$ cat src/rtl/sram_array_2r1w_pkg.sv
// sram_pkg: shared definitions for the 2R1W storage array.
//   state_t : clear sequencer state encoding (ST_CLEAR / ST_IDLE)
//   clog2   : address width helper, usable in parameter expressions
package sram_pkg;

  typedef enum logic {
    ST_CLEAR = 1'b0,
    ST_IDLE  = 1'b1
  } state_t;

  function automatic int clog2(input int value);
    int r;
    int v;
    r = 0;
    v = value - 1;
    while (v > 0) begin
      r = r + 1;
      v = v >> 1;
    end
    return r;
  endfunction

endpackage

$ cat src/rtl/sram_array_2r1w_if.sv
// sram_array_2r1w_if: access bus for the 2R1W array.
//   clr            clear request
//   we / wa / wd   write port
//   re1 / ra1      read port 1 request, rd1 its registered data
//   re2 / ra2      read port 2 request, rd2 its registered data
//   busy           clear sequencer owns the array
// master = caller side, slave = array side.
interface sram_array_2r1w_if
  import sram_pkg::*;
#(
  parameter int WIDTH = 8,
  parameter int DEPTH = 16
);
  localparam int AW = clog2(DEPTH);

  logic             clr;
  logic             we;
  logic [AW-1:0]    wa;
  logic [WIDTH-1:0] wd;
  logic             re1;
  logic [AW-1:0]    ra1;
  logic [WIDTH-1:0] rd1;
  logic             re2;
  logic [AW-1:0]    ra2;
  logic [WIDTH-1:0] rd2;
  logic             busy;

  modport master (
    output clr, we, wa, wd, re1, ra1, re2, ra2,
    input  rd1, rd2, busy
  );

  modport slave (
    input  clr, we, wa, wd, re1, ra1, re2, ra2,
    output rd1, rd2, busy
  );

endinterface

$ cat src/rtl/sram_array_2r1w_clear_fsm.sv
// sram_clear_fsm: walks a pointer over every entry so the array can zero it.
//   clk, rst   clock, synchronous active-high reset
//   clr        start a new clear sequence (honoured only when idle)
//   busy       registered; high while the sequence owns the array
//   clr_we     write strobe for the zeroing write
//   clr_addr   entry being zeroed this cycle
//
// state    | meaning
// ST_CLEAR | zeroing mem[ptr] each cycle; busy=1
// ST_IDLE  | array available to callers; busy=0
module sram_clear_fsm
  import sram_pkg::*;
#(
  parameter int DEPTH = 16,
  localparam int AW = clog2(DEPTH)
) (
  input  logic          clk,
  input  logic          rst,
  input  logic          clr,
  output logic          busy,
  output logic          clr_we,
  output logic [AW-1:0] clr_addr
);

  localparam logic [AW-1:0] LAST = AW'(DEPTH - 1);

  state_t        state_q, state_d;
  logic [AW-1:0] ptr_q, ptr_d;
  logic          busy_q, busy_d;

  always_ff @(posedge clk) begin
    if (rst) begin
      state_q <= ST_CLEAR;
      ptr_q   <= '0;
      busy_q  <= 1'b1;
    end else begin
      state_q <= state_d;
      ptr_q   <= ptr_d;
      busy_q  <= busy_d;
    end
  end

  always_comb begin
    state_d = state_q;
    ptr_d   = ptr_q;
    busy_d  = busy_q;
    case (state_q)
      ST_CLEAR: begin
        if (ptr_q == LAST) begin
          state_d = ST_IDLE;
          ptr_d   = '0;
          busy_d  = 1'b0;
        end else begin
          ptr_d = ptr_q + 1'b1;
        end
      end
      ST_IDLE: begin
        if (clr) begin
          state_d = ST_CLEAR;
          ptr_d   = '0;
          busy_d  = 1'b1;
        end
      end
      default: begin
        state_d = ST_CLEAR;
        ptr_d   = '0;
        busy_d  = 1'b1;
      end
    endcase
  end

  assign busy     = busy_q;
  assign clr_we   = (state_q == ST_CLEAR);
  assign clr_addr = ptr_q;

endmodule

$ cat src/rtl/sram_array_2r1w.sv
// sram_array_2r1w: DEPTH x WIDTH storage, one write port, two registered
// read ports with write-first bypass, and a hardware clear sequencer.
//   clk   clock
//   rst   synchronous active-high reset (starts a clear, zeroes rd1/rd2)
//   bus   sram_array_2r1w_if slave: clr, write port, two read ports, busy
module sram_array_2r1w
  import sram_pkg::*;
#(
  parameter int WIDTH = 8,
  parameter int DEPTH = 16
) (
  input logic clk,
  input logic rst,
  sram_array_2r1w_if.slave bus
);

  localparam int AW = clog2(DEPTH);

  logic [WIDTH-1:0] mem [DEPTH];
  logic [WIDTH-1:0] rd1_q, rd2_q;
  logic             busy;
  logic             clr_we;
  logic [AW-1:0]    clr_addr;
  logic             user_we;
  logic             byp1, byp2;
  logic [WIDTH-1:0] rdata1, rdata2;

  // Extra bit keeps the compare meaningful when DEPTH is a power of two.
  function automatic logic in_range(input logic [AW-1:0] a);
    return ({1'b0, a} < (AW+1)'(DEPTH));
  endfunction

  sram_clear_fsm #(.DEPTH(DEPTH)) u_clear (
    .clk      (clk),
    .rst      (rst),
    .clr      (bus.clr),
    .busy     (busy),
    .clr_we   (clr_we),
    .clr_addr (clr_addr)
  );

  // A clear request wins over a same-cycle write; the bypass must then not
  // forward data that never reaches the array.
  assign user_we = bus.we && !clr_we && !bus.clr && in_range(bus.wa);
  assign byp1    = user_we && (bus.wa == bus.ra1);
  assign byp2    = user_we && (bus.wa == bus.ra2);
  assign rdata1  = in_range(bus.ra1) ? mem[bus.ra1] : '0;
  assign rdata2  = in_range(bus.ra2) ? mem[bus.ra2] : '0;

  always_ff @(posedge clk) begin
    if (!rst) begin
      if (clr_we) begin
        mem[clr_addr] <= '0;
      end else if (user_we) begin
        mem[bus.wa] <= bus.wd;
      end
    end
  end

  always_ff @(posedge clk) begin
    if (rst) begin
      rd1_q <= '0;
      rd2_q <= '0;
    end else begin
      if (bus.re1) begin
        if (clr_we)    rd1_q <= '0;
        else if (byp1) rd1_q <= bus.wd;
        else           rd1_q <= rdata1;
      end
      if (bus.re2) begin
        if (clr_we)    rd2_q <= '0;
        else if (byp2) rd2_q <= bus.wd;
        else           rd2_q <= rdata2;
      end
    end
  end

  assign bus.rd1  = rd1_q;
  assign bus.rd2  = rd2_q;
  assign bus.busy = busy;

endmodule

$ cat src/flat_wrapper.sv
// flat-port wrapper written by rule: the top's interface ports become plain ports
module sram_array_2r1w_flat import sram_pkg::*;
#(
  parameter int WIDTH = 8,
  parameter int DEPTH = 16
)
  (clk, rst, bus_clr, bus_we, bus_wa, bus_wd, bus_re1, bus_ra1, bus_re2, bus_ra2, bus_rd1, bus_rd2, bus_busy);
  sram_array_2r1w_if #(.WIDTH(WIDTH), .DEPTH(DEPTH)) bus_i ();
  input logic clk;
  input logic rst;
  input wire logic [$bits(bus_i.clr)-1:0] bus_clr;
  input wire logic [$bits(bus_i.we)-1:0] bus_we;
  input wire logic [$bits(bus_i.wa)-1:0] bus_wa;
  input wire logic [$bits(bus_i.wd)-1:0] bus_wd;
  input wire logic [$bits(bus_i.re1)-1:0] bus_re1;
  input wire logic [$bits(bus_i.ra1)-1:0] bus_ra1;
  input wire logic [$bits(bus_i.re2)-1:0] bus_re2;
  input wire logic [$bits(bus_i.ra2)-1:0] bus_ra2;
  output wire logic [$bits(bus_i.rd1)-1:0] bus_rd1;
  output wire logic [$bits(bus_i.rd2)-1:0] bus_rd2;
  output wire logic [$bits(bus_i.busy)-1:0] bus_busy;
  assign bus_i.clr = bus_clr;
  assign bus_i.we = bus_we;
  assign bus_i.wa = bus_wa;
  assign bus_i.wd = bus_wd;
  assign bus_i.re1 = bus_re1;
  assign bus_i.ra1 = bus_ra1;
  assign bus_i.re2 = bus_re2;
  assign bus_i.ra2 = bus_ra2;
  assign bus_rd1 = bus_i.rd1;
  assign bus_rd2 = bus_i.rd2;
  assign bus_busy = bus_i.busy;
  sram_array_2r1w #(.WIDTH(WIDTH), .DEPTH(DEPTH)) u_core (.clk(clk), .rst(rst), .bus(bus_i));
endmodule
$ cat config.mk
export PLATFORM = ihp-sg13g2
export DESIGN_NAME = sram_array_2r1w_flat
export DESIGN_NICKNAME = d
export VERILOG_FILES = /design/src/rtl/sram_array_2r1w_pkg.sv /design/src/rtl/sram_array_2r1w_if.sv /design/src/rtl/sram_array_2r1w_clear_fsm.sv /design/src/rtl/sram_array_2r1w.sv /design/src/flat_wrapper.sv
export SDC_FILE = /design/constraint.sdc
export NUM_CORES = 1
export LEC_CHECK = 0
export BUFFER_PORTS_ARGS = -buffer_cell sg13g2_buf_2
export CORE_AREA = 20 20 225 228
export DETAILED_ROUTE_END_ITERATION = 8
export DIE_AREA = 0 0 245 248
export GPL_TIMING_DRIVEN = 0
export SYNTH_ARGS = -nofsm -noshare
export SYNTH_HDL_FRONTEND = slang
export SYNTH_HIERARCHICAL = 1
export SYNTH_SLANG_ARGS = --single-unit
$ cat constraint.sdc
create_clock -name clk -period 1.8 [get_ports clk]
set_input_delay 0.18 -clock clk [delete_from_list [all_inputs] [get_ports clk]]
set_output_delay 0.18 -clock clk [all_outputs]
set_load 0.05 [all_outputs]
==> metrics.cfg, run 1 <==
[timing]
max_slew_margin_pct=83.8
rsz0062_at_grt=no
finalCritPeriodShare_pct=93.8
timing_worst_slew_pin_value_ps=405
setup_tns_ps=0
slew_viol_final=0
whs_ps=29.7
period_needed_ps=1690
fmax_ghz=0.592
setup_viol=0
hold_violations=0
fin_skew_ps=3.96
fanout_violations=1

[final_layout]
antenna_cells=0
drive_gt1_share_pct=15.8
final_util_pct=45.6
nNetsFinal=1023
final_cell_mix=167 x mux2_1, 150 x dfrbpq_1, 150 x tiehi
fillers=2406
final_common_cell=mux2_1
ff_latch_area_um2=7350
area_growth_pct=20.9
multi_input_area_um2=7530

[synthesis]
synth_top_area_share_pct=46.6
avgSynthCellArea_um2=21.8
yosysSeqAreaShare_pct=46.6
synth_area_um2=15800
synth.area.top_cells=dfrbpq_1 47%, mux2_1 19%, mux4_1 12%
yosysTopAreaCell=dfrbpq_1
synthCells=724
yosys.cell_types.count=34
ys.flop_type=dfrbpq_1
ys_warn_count=5
ys_ff_latch=150

[power]
p_sw_mw=1.47
p_comb_share_pct=5.8
p_int_mw=7.45
power_density_nw_per_um2=469
finalPower_mw=8.93
switching_share_pct=16.5
ir_drop_mv=13.8
leakagePower_nw=1540
power.share.sequential_pct=51.0
clkPwrFrac_pct=43.2

[setup_path]
cp-end-kind=flip-flop
critPathTopFamily=buffers and inverters
worstSetupStartpointType=primary input
required_ps=2040
crit_type=primary input to flip-flop
worst_path_max_delay_cell=nor4_1
cp_max_fo=8
crit_arrival_ps=1930
critical_path_buf_inv_count=5
slowest_delay_ps=360
cpMostUsedCell=buf_2
cp_cell_sequence=buf_2 > buf_4 > buf_1 > buf_2 > buf_2 > mux2_1 > nor3_1 > nor4_1 > o21ai_1 > a21oi_1
r2r_setup_slack_ps=150

[grt]
grt_pass1_wl_mm=52.4
antenna_found_initial=0
grt_pass1_vias=6737
grt-ovfl-total=0
grtUsageTotal_pct=7.88
grt_max_degree=17

[floorplanning]
die_w_um=245
start_util_pct=37.7
core_um2=41700
dieArea_um2=60800
nWellTaps=0
pin_count=43
die_y_um=248
rows=54

[routing]
vias=6433
drt-wirelength-per-cell_um=35.5
ant_nets=0
wl_metal2_mm=17.7
routed_wl_mm=35.7
firstDrtPassIters=5
drtIter0Drc=435
drc=0
dr_wl_metal3_mm=16.3
vias_per_cell=6.40
metal4_length_mm=1.61

[clock_tree]
clk_latency_ps=370
cts_tree=done
max-clock-path-buffers=3
cts_root_buffer=buf_8
numCtsBuffers=49
post_cts.repair.setup_buffers=0
cts_max_level=5
path_clk_slew_ps=30
cts.sinks=150

[place]
port-buffer-count=32
dp_hpwl_mm=27.5
place_congestion=0.505

[hold_path]
worstHoldPathType=primary input to flip-flop

[run]
max_cap_viol_count=0

[run_status]
violations=fanout limit
outcome=finished with violations

==> through the flow <==
stage / cells / cell area, um^2 / worst slack [ps]
global route: 1005 / 19100 / 2.74
global placement: 904 / 17100 / 96.0
CTS: 1005 / 19000 / 3.80
finish: 1005 / 19100 / 111
floorplan: 872 / 16800 / 371
detailed placement: 944 / 17400 / -402
==> path summary, 6_finish.rpt <==
kind | startpoint | endpoint | depth (start not counted)
setup / recovery | bus_ra2[0] | u_core/bus.rd2[2] | 10
hold / removal | rst | u_core/bus.rd2[7] | 3
setup reg to reg | u_core/u_clear/state_q | u_core/mem[4][5] | 12
hold reg to reg | u_core/bus.rd2[7] | u_core/bus.rd2[7] | 2
==> synthesized netlist by cell type, types with 7 or more instances <==
master    number
mux2_1       167
dfrbpq_1     150
mux4_1        50
nor2_1        42
buf_2         38
nand2b_1      34
a21oi_1       33
o21ai_1       31
buf_1         23
buf_4         19
nor2b_1       16
nor3_1        16
a22oi_1       15
and2_1        14
nor4_1        14
nand3b_1      11
xnor2_1        8
nand2_1        7
==> layer usage <==
metal / up-vias / share of wire, % / GRT usage [%]
Metal1: 3219 / - / -
Metal2: 3035 / 50 / 18.8
Metal3: 176 / 46 / 13.0
Metal4: 3 / 4.5 / 0.397
Metal5: - / 0.13 / 0
==> layout make-up <==
class | count | share of cell area [%]
multi-input cells | 487 | 39.5
flip-flops and latches | 150 | 38.6
tie cells | 150 | 5.71
plain buffers | 82 | 4.47
inverters | 3 | 0.152
clock buffers | 49 | 7.90
repair buffers | 74 | 3.41
clock inverters | 10 | 0.286
==> tightest hold or removal path: cells and delay by family <==
family                 cells  cell delay (ps)
buffers and inverters      2              150
AO/OA/AOI/OAI              1               30
==> power by group through the flow <==
stage / clock network [mW] / registers (mW) / logic [mW]
2_1_floorplan: 0 / 4.58 / 0.376
3_3_place_gp: 0 / 4.59 / 0.479
3_5_place_dp: 0 / 4.59 / 0.508
4_1_cts: 3.88 / 4.55 / 0.512
5_1_grt: 4.05 / 4.55 / 0.553
6_report: 3.86 / 4.55 / 0.519
==> logic make-up after synthesis <==
logic type	share of synthesized area (%)
AOI/OAI and AO/OA	5.15
muxes	31.5
buffers and inverters	5.48
xor gates and xnor gates	0.829
DFF	46.6
other	0.0921
and+or+nand+nor	10.3
==> flip-flops by register name (all words and copies together), names as in the netlist <==
name and count:
u_core/u_clear/state_q 1, u_core/bus.rd2 8, u_core/u_clear/clr_addr 4, u_core/bus.rd1 8
u_core/u_clear/busy 1, u_core/mem 128
==> what timing repair did <==
item | 4_1_cts | 5_1_grt
hold buffers | 2 | 0
endpoints found under the setup margin | 71 | 81
pin swaps | 0 | 0
gates resized for setup | 6 | 11
hold endpoints to repair | 5 | 0
No activity file was read; power rests on OpenSTA's default activity.
==> run 2, diff against run 1 <==
--- a/config.mk
+++ b/config.mk
@@ -10,6 +10,7 @@
 export DETAILED_ROUTE_END_ITERATION = 8
 export DIE_AREA = 0 0 245 248
 export GPL_TIMING_DRIVEN = 0
+export PLACE_DENSITY = 0.64
 export SYNTH_ARGS = -nofsm -noshare
 export SYNTH_HDL_FRONTEND = slang
 export SYNTH_HIERARCHICAL = 1
==> run 2 against run 1 <==
Clock skew up 0.62 ps; global-route usage down 0.17 points; hold slack worse by 5.0 ps; register-to-register slack worse by 60 ps; the flow still finishes with violations (fanout limit); largest cell class unchanged; cell count about the same; sequential cell count unchanged; setup slack worse by 57 ps; sequential power about the same; largest power group unchanged; power down 0.26%; core utilization down 0.078 points.
==> metrics.cfg, run 2 (synthesis gave the netlist of run 1 again) <==
[place]
port-buffer-count=32  ; unchanged
place_area_um2=17400  ; unchanged
place_congestion=0.518  ; was 0.505
dp_hpwl_mm=27.4  ; was 27.5 mm

[timing]
setup_viol=0  ; unchanged
setup_tns_ps=0  ; unchanged
hold_violations=0  ; unchanged
rsz0062_at_grt=no  ; unchanged
timing_worst_slew_pin_value_ps=425  ; was 405 ps
fanout_violations=1  ; unchanged
fmax_ghz=0.573  ; was 0.592 GHz
period_needed_ps=1750  ; was 1690 ps
fin_skew_ps=4.58  ; was 3.96 ps
max_slew_margin_pct=83.0  ; was 83.8%
finalCritPeriodShare_pct=97.0  ; was 93.8%
slew_viol_final=0  ; unchanged

[power]
ir_drop_mv=6.34  ; was 13.8 mV
power_density_nw_per_um2=468  ; was 469 nW/um^2
leakagePower_nw=1540  ; about the same

[clock_tree]
path_clk_slew_ps=20  ; was 30 ps
cts.sinks=150  ; unchanged
clk_latency_ps=370  ; about the same
max-clock-path-buffers=3  ; unchanged
post_cts.repair.setup_buffers=0  ; unchanged
numCtsBuffers=49  ; unchanged
cts_tree=done  ; unchanged
cts_max_level=5  ; unchanged
cts_root_buffer=buf_8  ; unchanged

[final_layout]
drive_gt1_share_pct=15.8  ; about the same
nNetsFinal=1022  ; was 1023
antenna_cells=0  ; unchanged
largest_register=u_core/mem  ; unchanged
final_common_cell=mux2_1  ; unchanged
area_growth_pct=20.7  ; was 20.9%
final_util_pct=45.6  ; about the same
final_cell_mix=167 x mux2_1, 150 x dfrbpq_1, 150 x tiehi  ; unchanged
fin_area_um2=19000  ; was 19100 um^2
largest_register_ffs=128  ; unchanged
fillers=2395  ; was 2406

[run_status]
outcome=finished with violations  ; unchanged
violations=fanout limit  ; unchanged

[setup_path]
cp_max_fo=8  ; unchanged
worstSetupStartpointType=primary input  ; unchanged
cp-end-kind=flip-flop  ; unchanged
cp-endpoint=u_core/bus.rd2[6]  ; was u_core/bus.rd2[2]
r2r-end=u_core/mem[12][1]  ; was u_core/mem[4][5]
worst-r2r-cell-count=11  ; was 12
setup.worst_path.start=bus_ra2[0]  ; unchanged
required_ps=2040  ; about the same
crit_type=primary input to flip-flop  ; unchanged
r2r-start=u_core/u_clear/state_q  ; unchanged
r2r_setup_slack_ps=90  ; was 150 ps
crit_arrival_ps=1990  ; was 1930 ps

[grt]
grt_pass1_wl_mm=51.5  ; was 52.4 mm
grt-ovfl-total=0  ; unchanged
grtUsageTotal_pct=7.72  ; was 7.88%
grt_pass1_vias=6702  ; was 6737
grt_max_degree=17  ; unchanged
antenna_found_initial=0  ; unchanged

[floorplanning]
nWellTaps=0  ; unchanged
rows=54  ; unchanged
pin_count=43  ; unchanged
start_util_pct=37.7  ; unchanged
die_w_um=245  ; unchanged
dieArea_um2=60800  ; unchanged
core_um2=41700  ; unchanged
die_y_um=248  ; unchanged

[hold_path]
worstHoldPathType=primary input to flip-flop  ; unchanged

[routing]
vias=6371  ; was 6433
routed_wl_mm=35.3  ; was 35.7 mm
ant_nets=0  ; unchanged
firstDrtPassIters=4  ; was 5
vias_per_cell=6.35  ; was 6.40
drtIter0Drc=322  ; was 435
drc=0  ; unchanged
drt-wirelength-per-cell_um=35.1  ; was 35.5 um

[run]
max_cap_viol_count=0  ; unchanged

## run 2: how the worst min path moves through the flow
stage	startpoint	endpoint	cells past startpoint	slack [ps]
2_1_floorplan	rst	u_core/u_clear/clr_addr[0]	1	230
3_3_place_gp	u_core/bus.rd2[4]	u_core/bus.rd2[4]	2	290
3_5_place_dp	u_core/bus.rd1[1]	u_core/bus.rd1[1]	2	290
4_1_cts	rst	u_core/bus.rd2[7]	3	10
5_1_grt	rst	u_core/bus.rd2[7]	3	5
6_report	rst	u_core/bus.rd2[7]	3	20
## run 2: area by class of cell
type	instances	area [um^2]	area share [%]
clock inverters	10	54.4	0.286
multi-input cells	487	7530	39.6
clock buffers	49	1500	7.91
inverters	3	29.0	0.153
tie cells	150	1090	5.72
flip-flops and latches	150	7350	38.6
plain buffers	82	835	4.39
repair buffers	73	633	3.33
## run 2: worst max-delay path, stage by stage
cell and delay [ps]:
buf_2 70, buf_4 130, buf_1 330, buf_2 210, buf_2 230, mux2_1 170
nor3_1 40, nor4_1 370, o21ai_1 150, a21oi_1 100
## run 2: metrics by stage
stage / hold WS (ps) / std cells / total power, mW / setup WS, ps
floorplan: 233 / 872 / 4.96 / 371
global placement: 288 / 904 / 5.06 / 152
detailed placement: 293 / 944 / 5.09 / -434
CTS: 9.97 / 1004 / 8.91 / 2.78
global route: 5.09 / 1004 / 9.12 / 7.35
finish: 24.7 / 1004 / 8.91 / 54.2
## run 2: repair_timing
action	4_1_cts	5_1_grt
resized for setup	5	9
hold endpoints to repair	6	0
setup endpoints to repair	72	57
hold buffers	1	0
## run 2: where the power goes
part | total, mW | switching (mW) | internal, mW
registers | 4.55 | 0.0127 | 4.54
clock network | 3.84 | 1.19 | 2.65
logic | 0.515 | 0.252 | 0.263
total | 8.91 | 1.45 | 7.45
## run 2: routing by layer
layer	GRT usage (%)	routed length, um	part of all wire, %	vias up
Metal3	12.6	16300	46	154
Metal4	0.181	1280	3.6	0
Metal2	18.8	17700	50	3002
Metal5	0	0	0	-
Metal1	-	-	-	3215
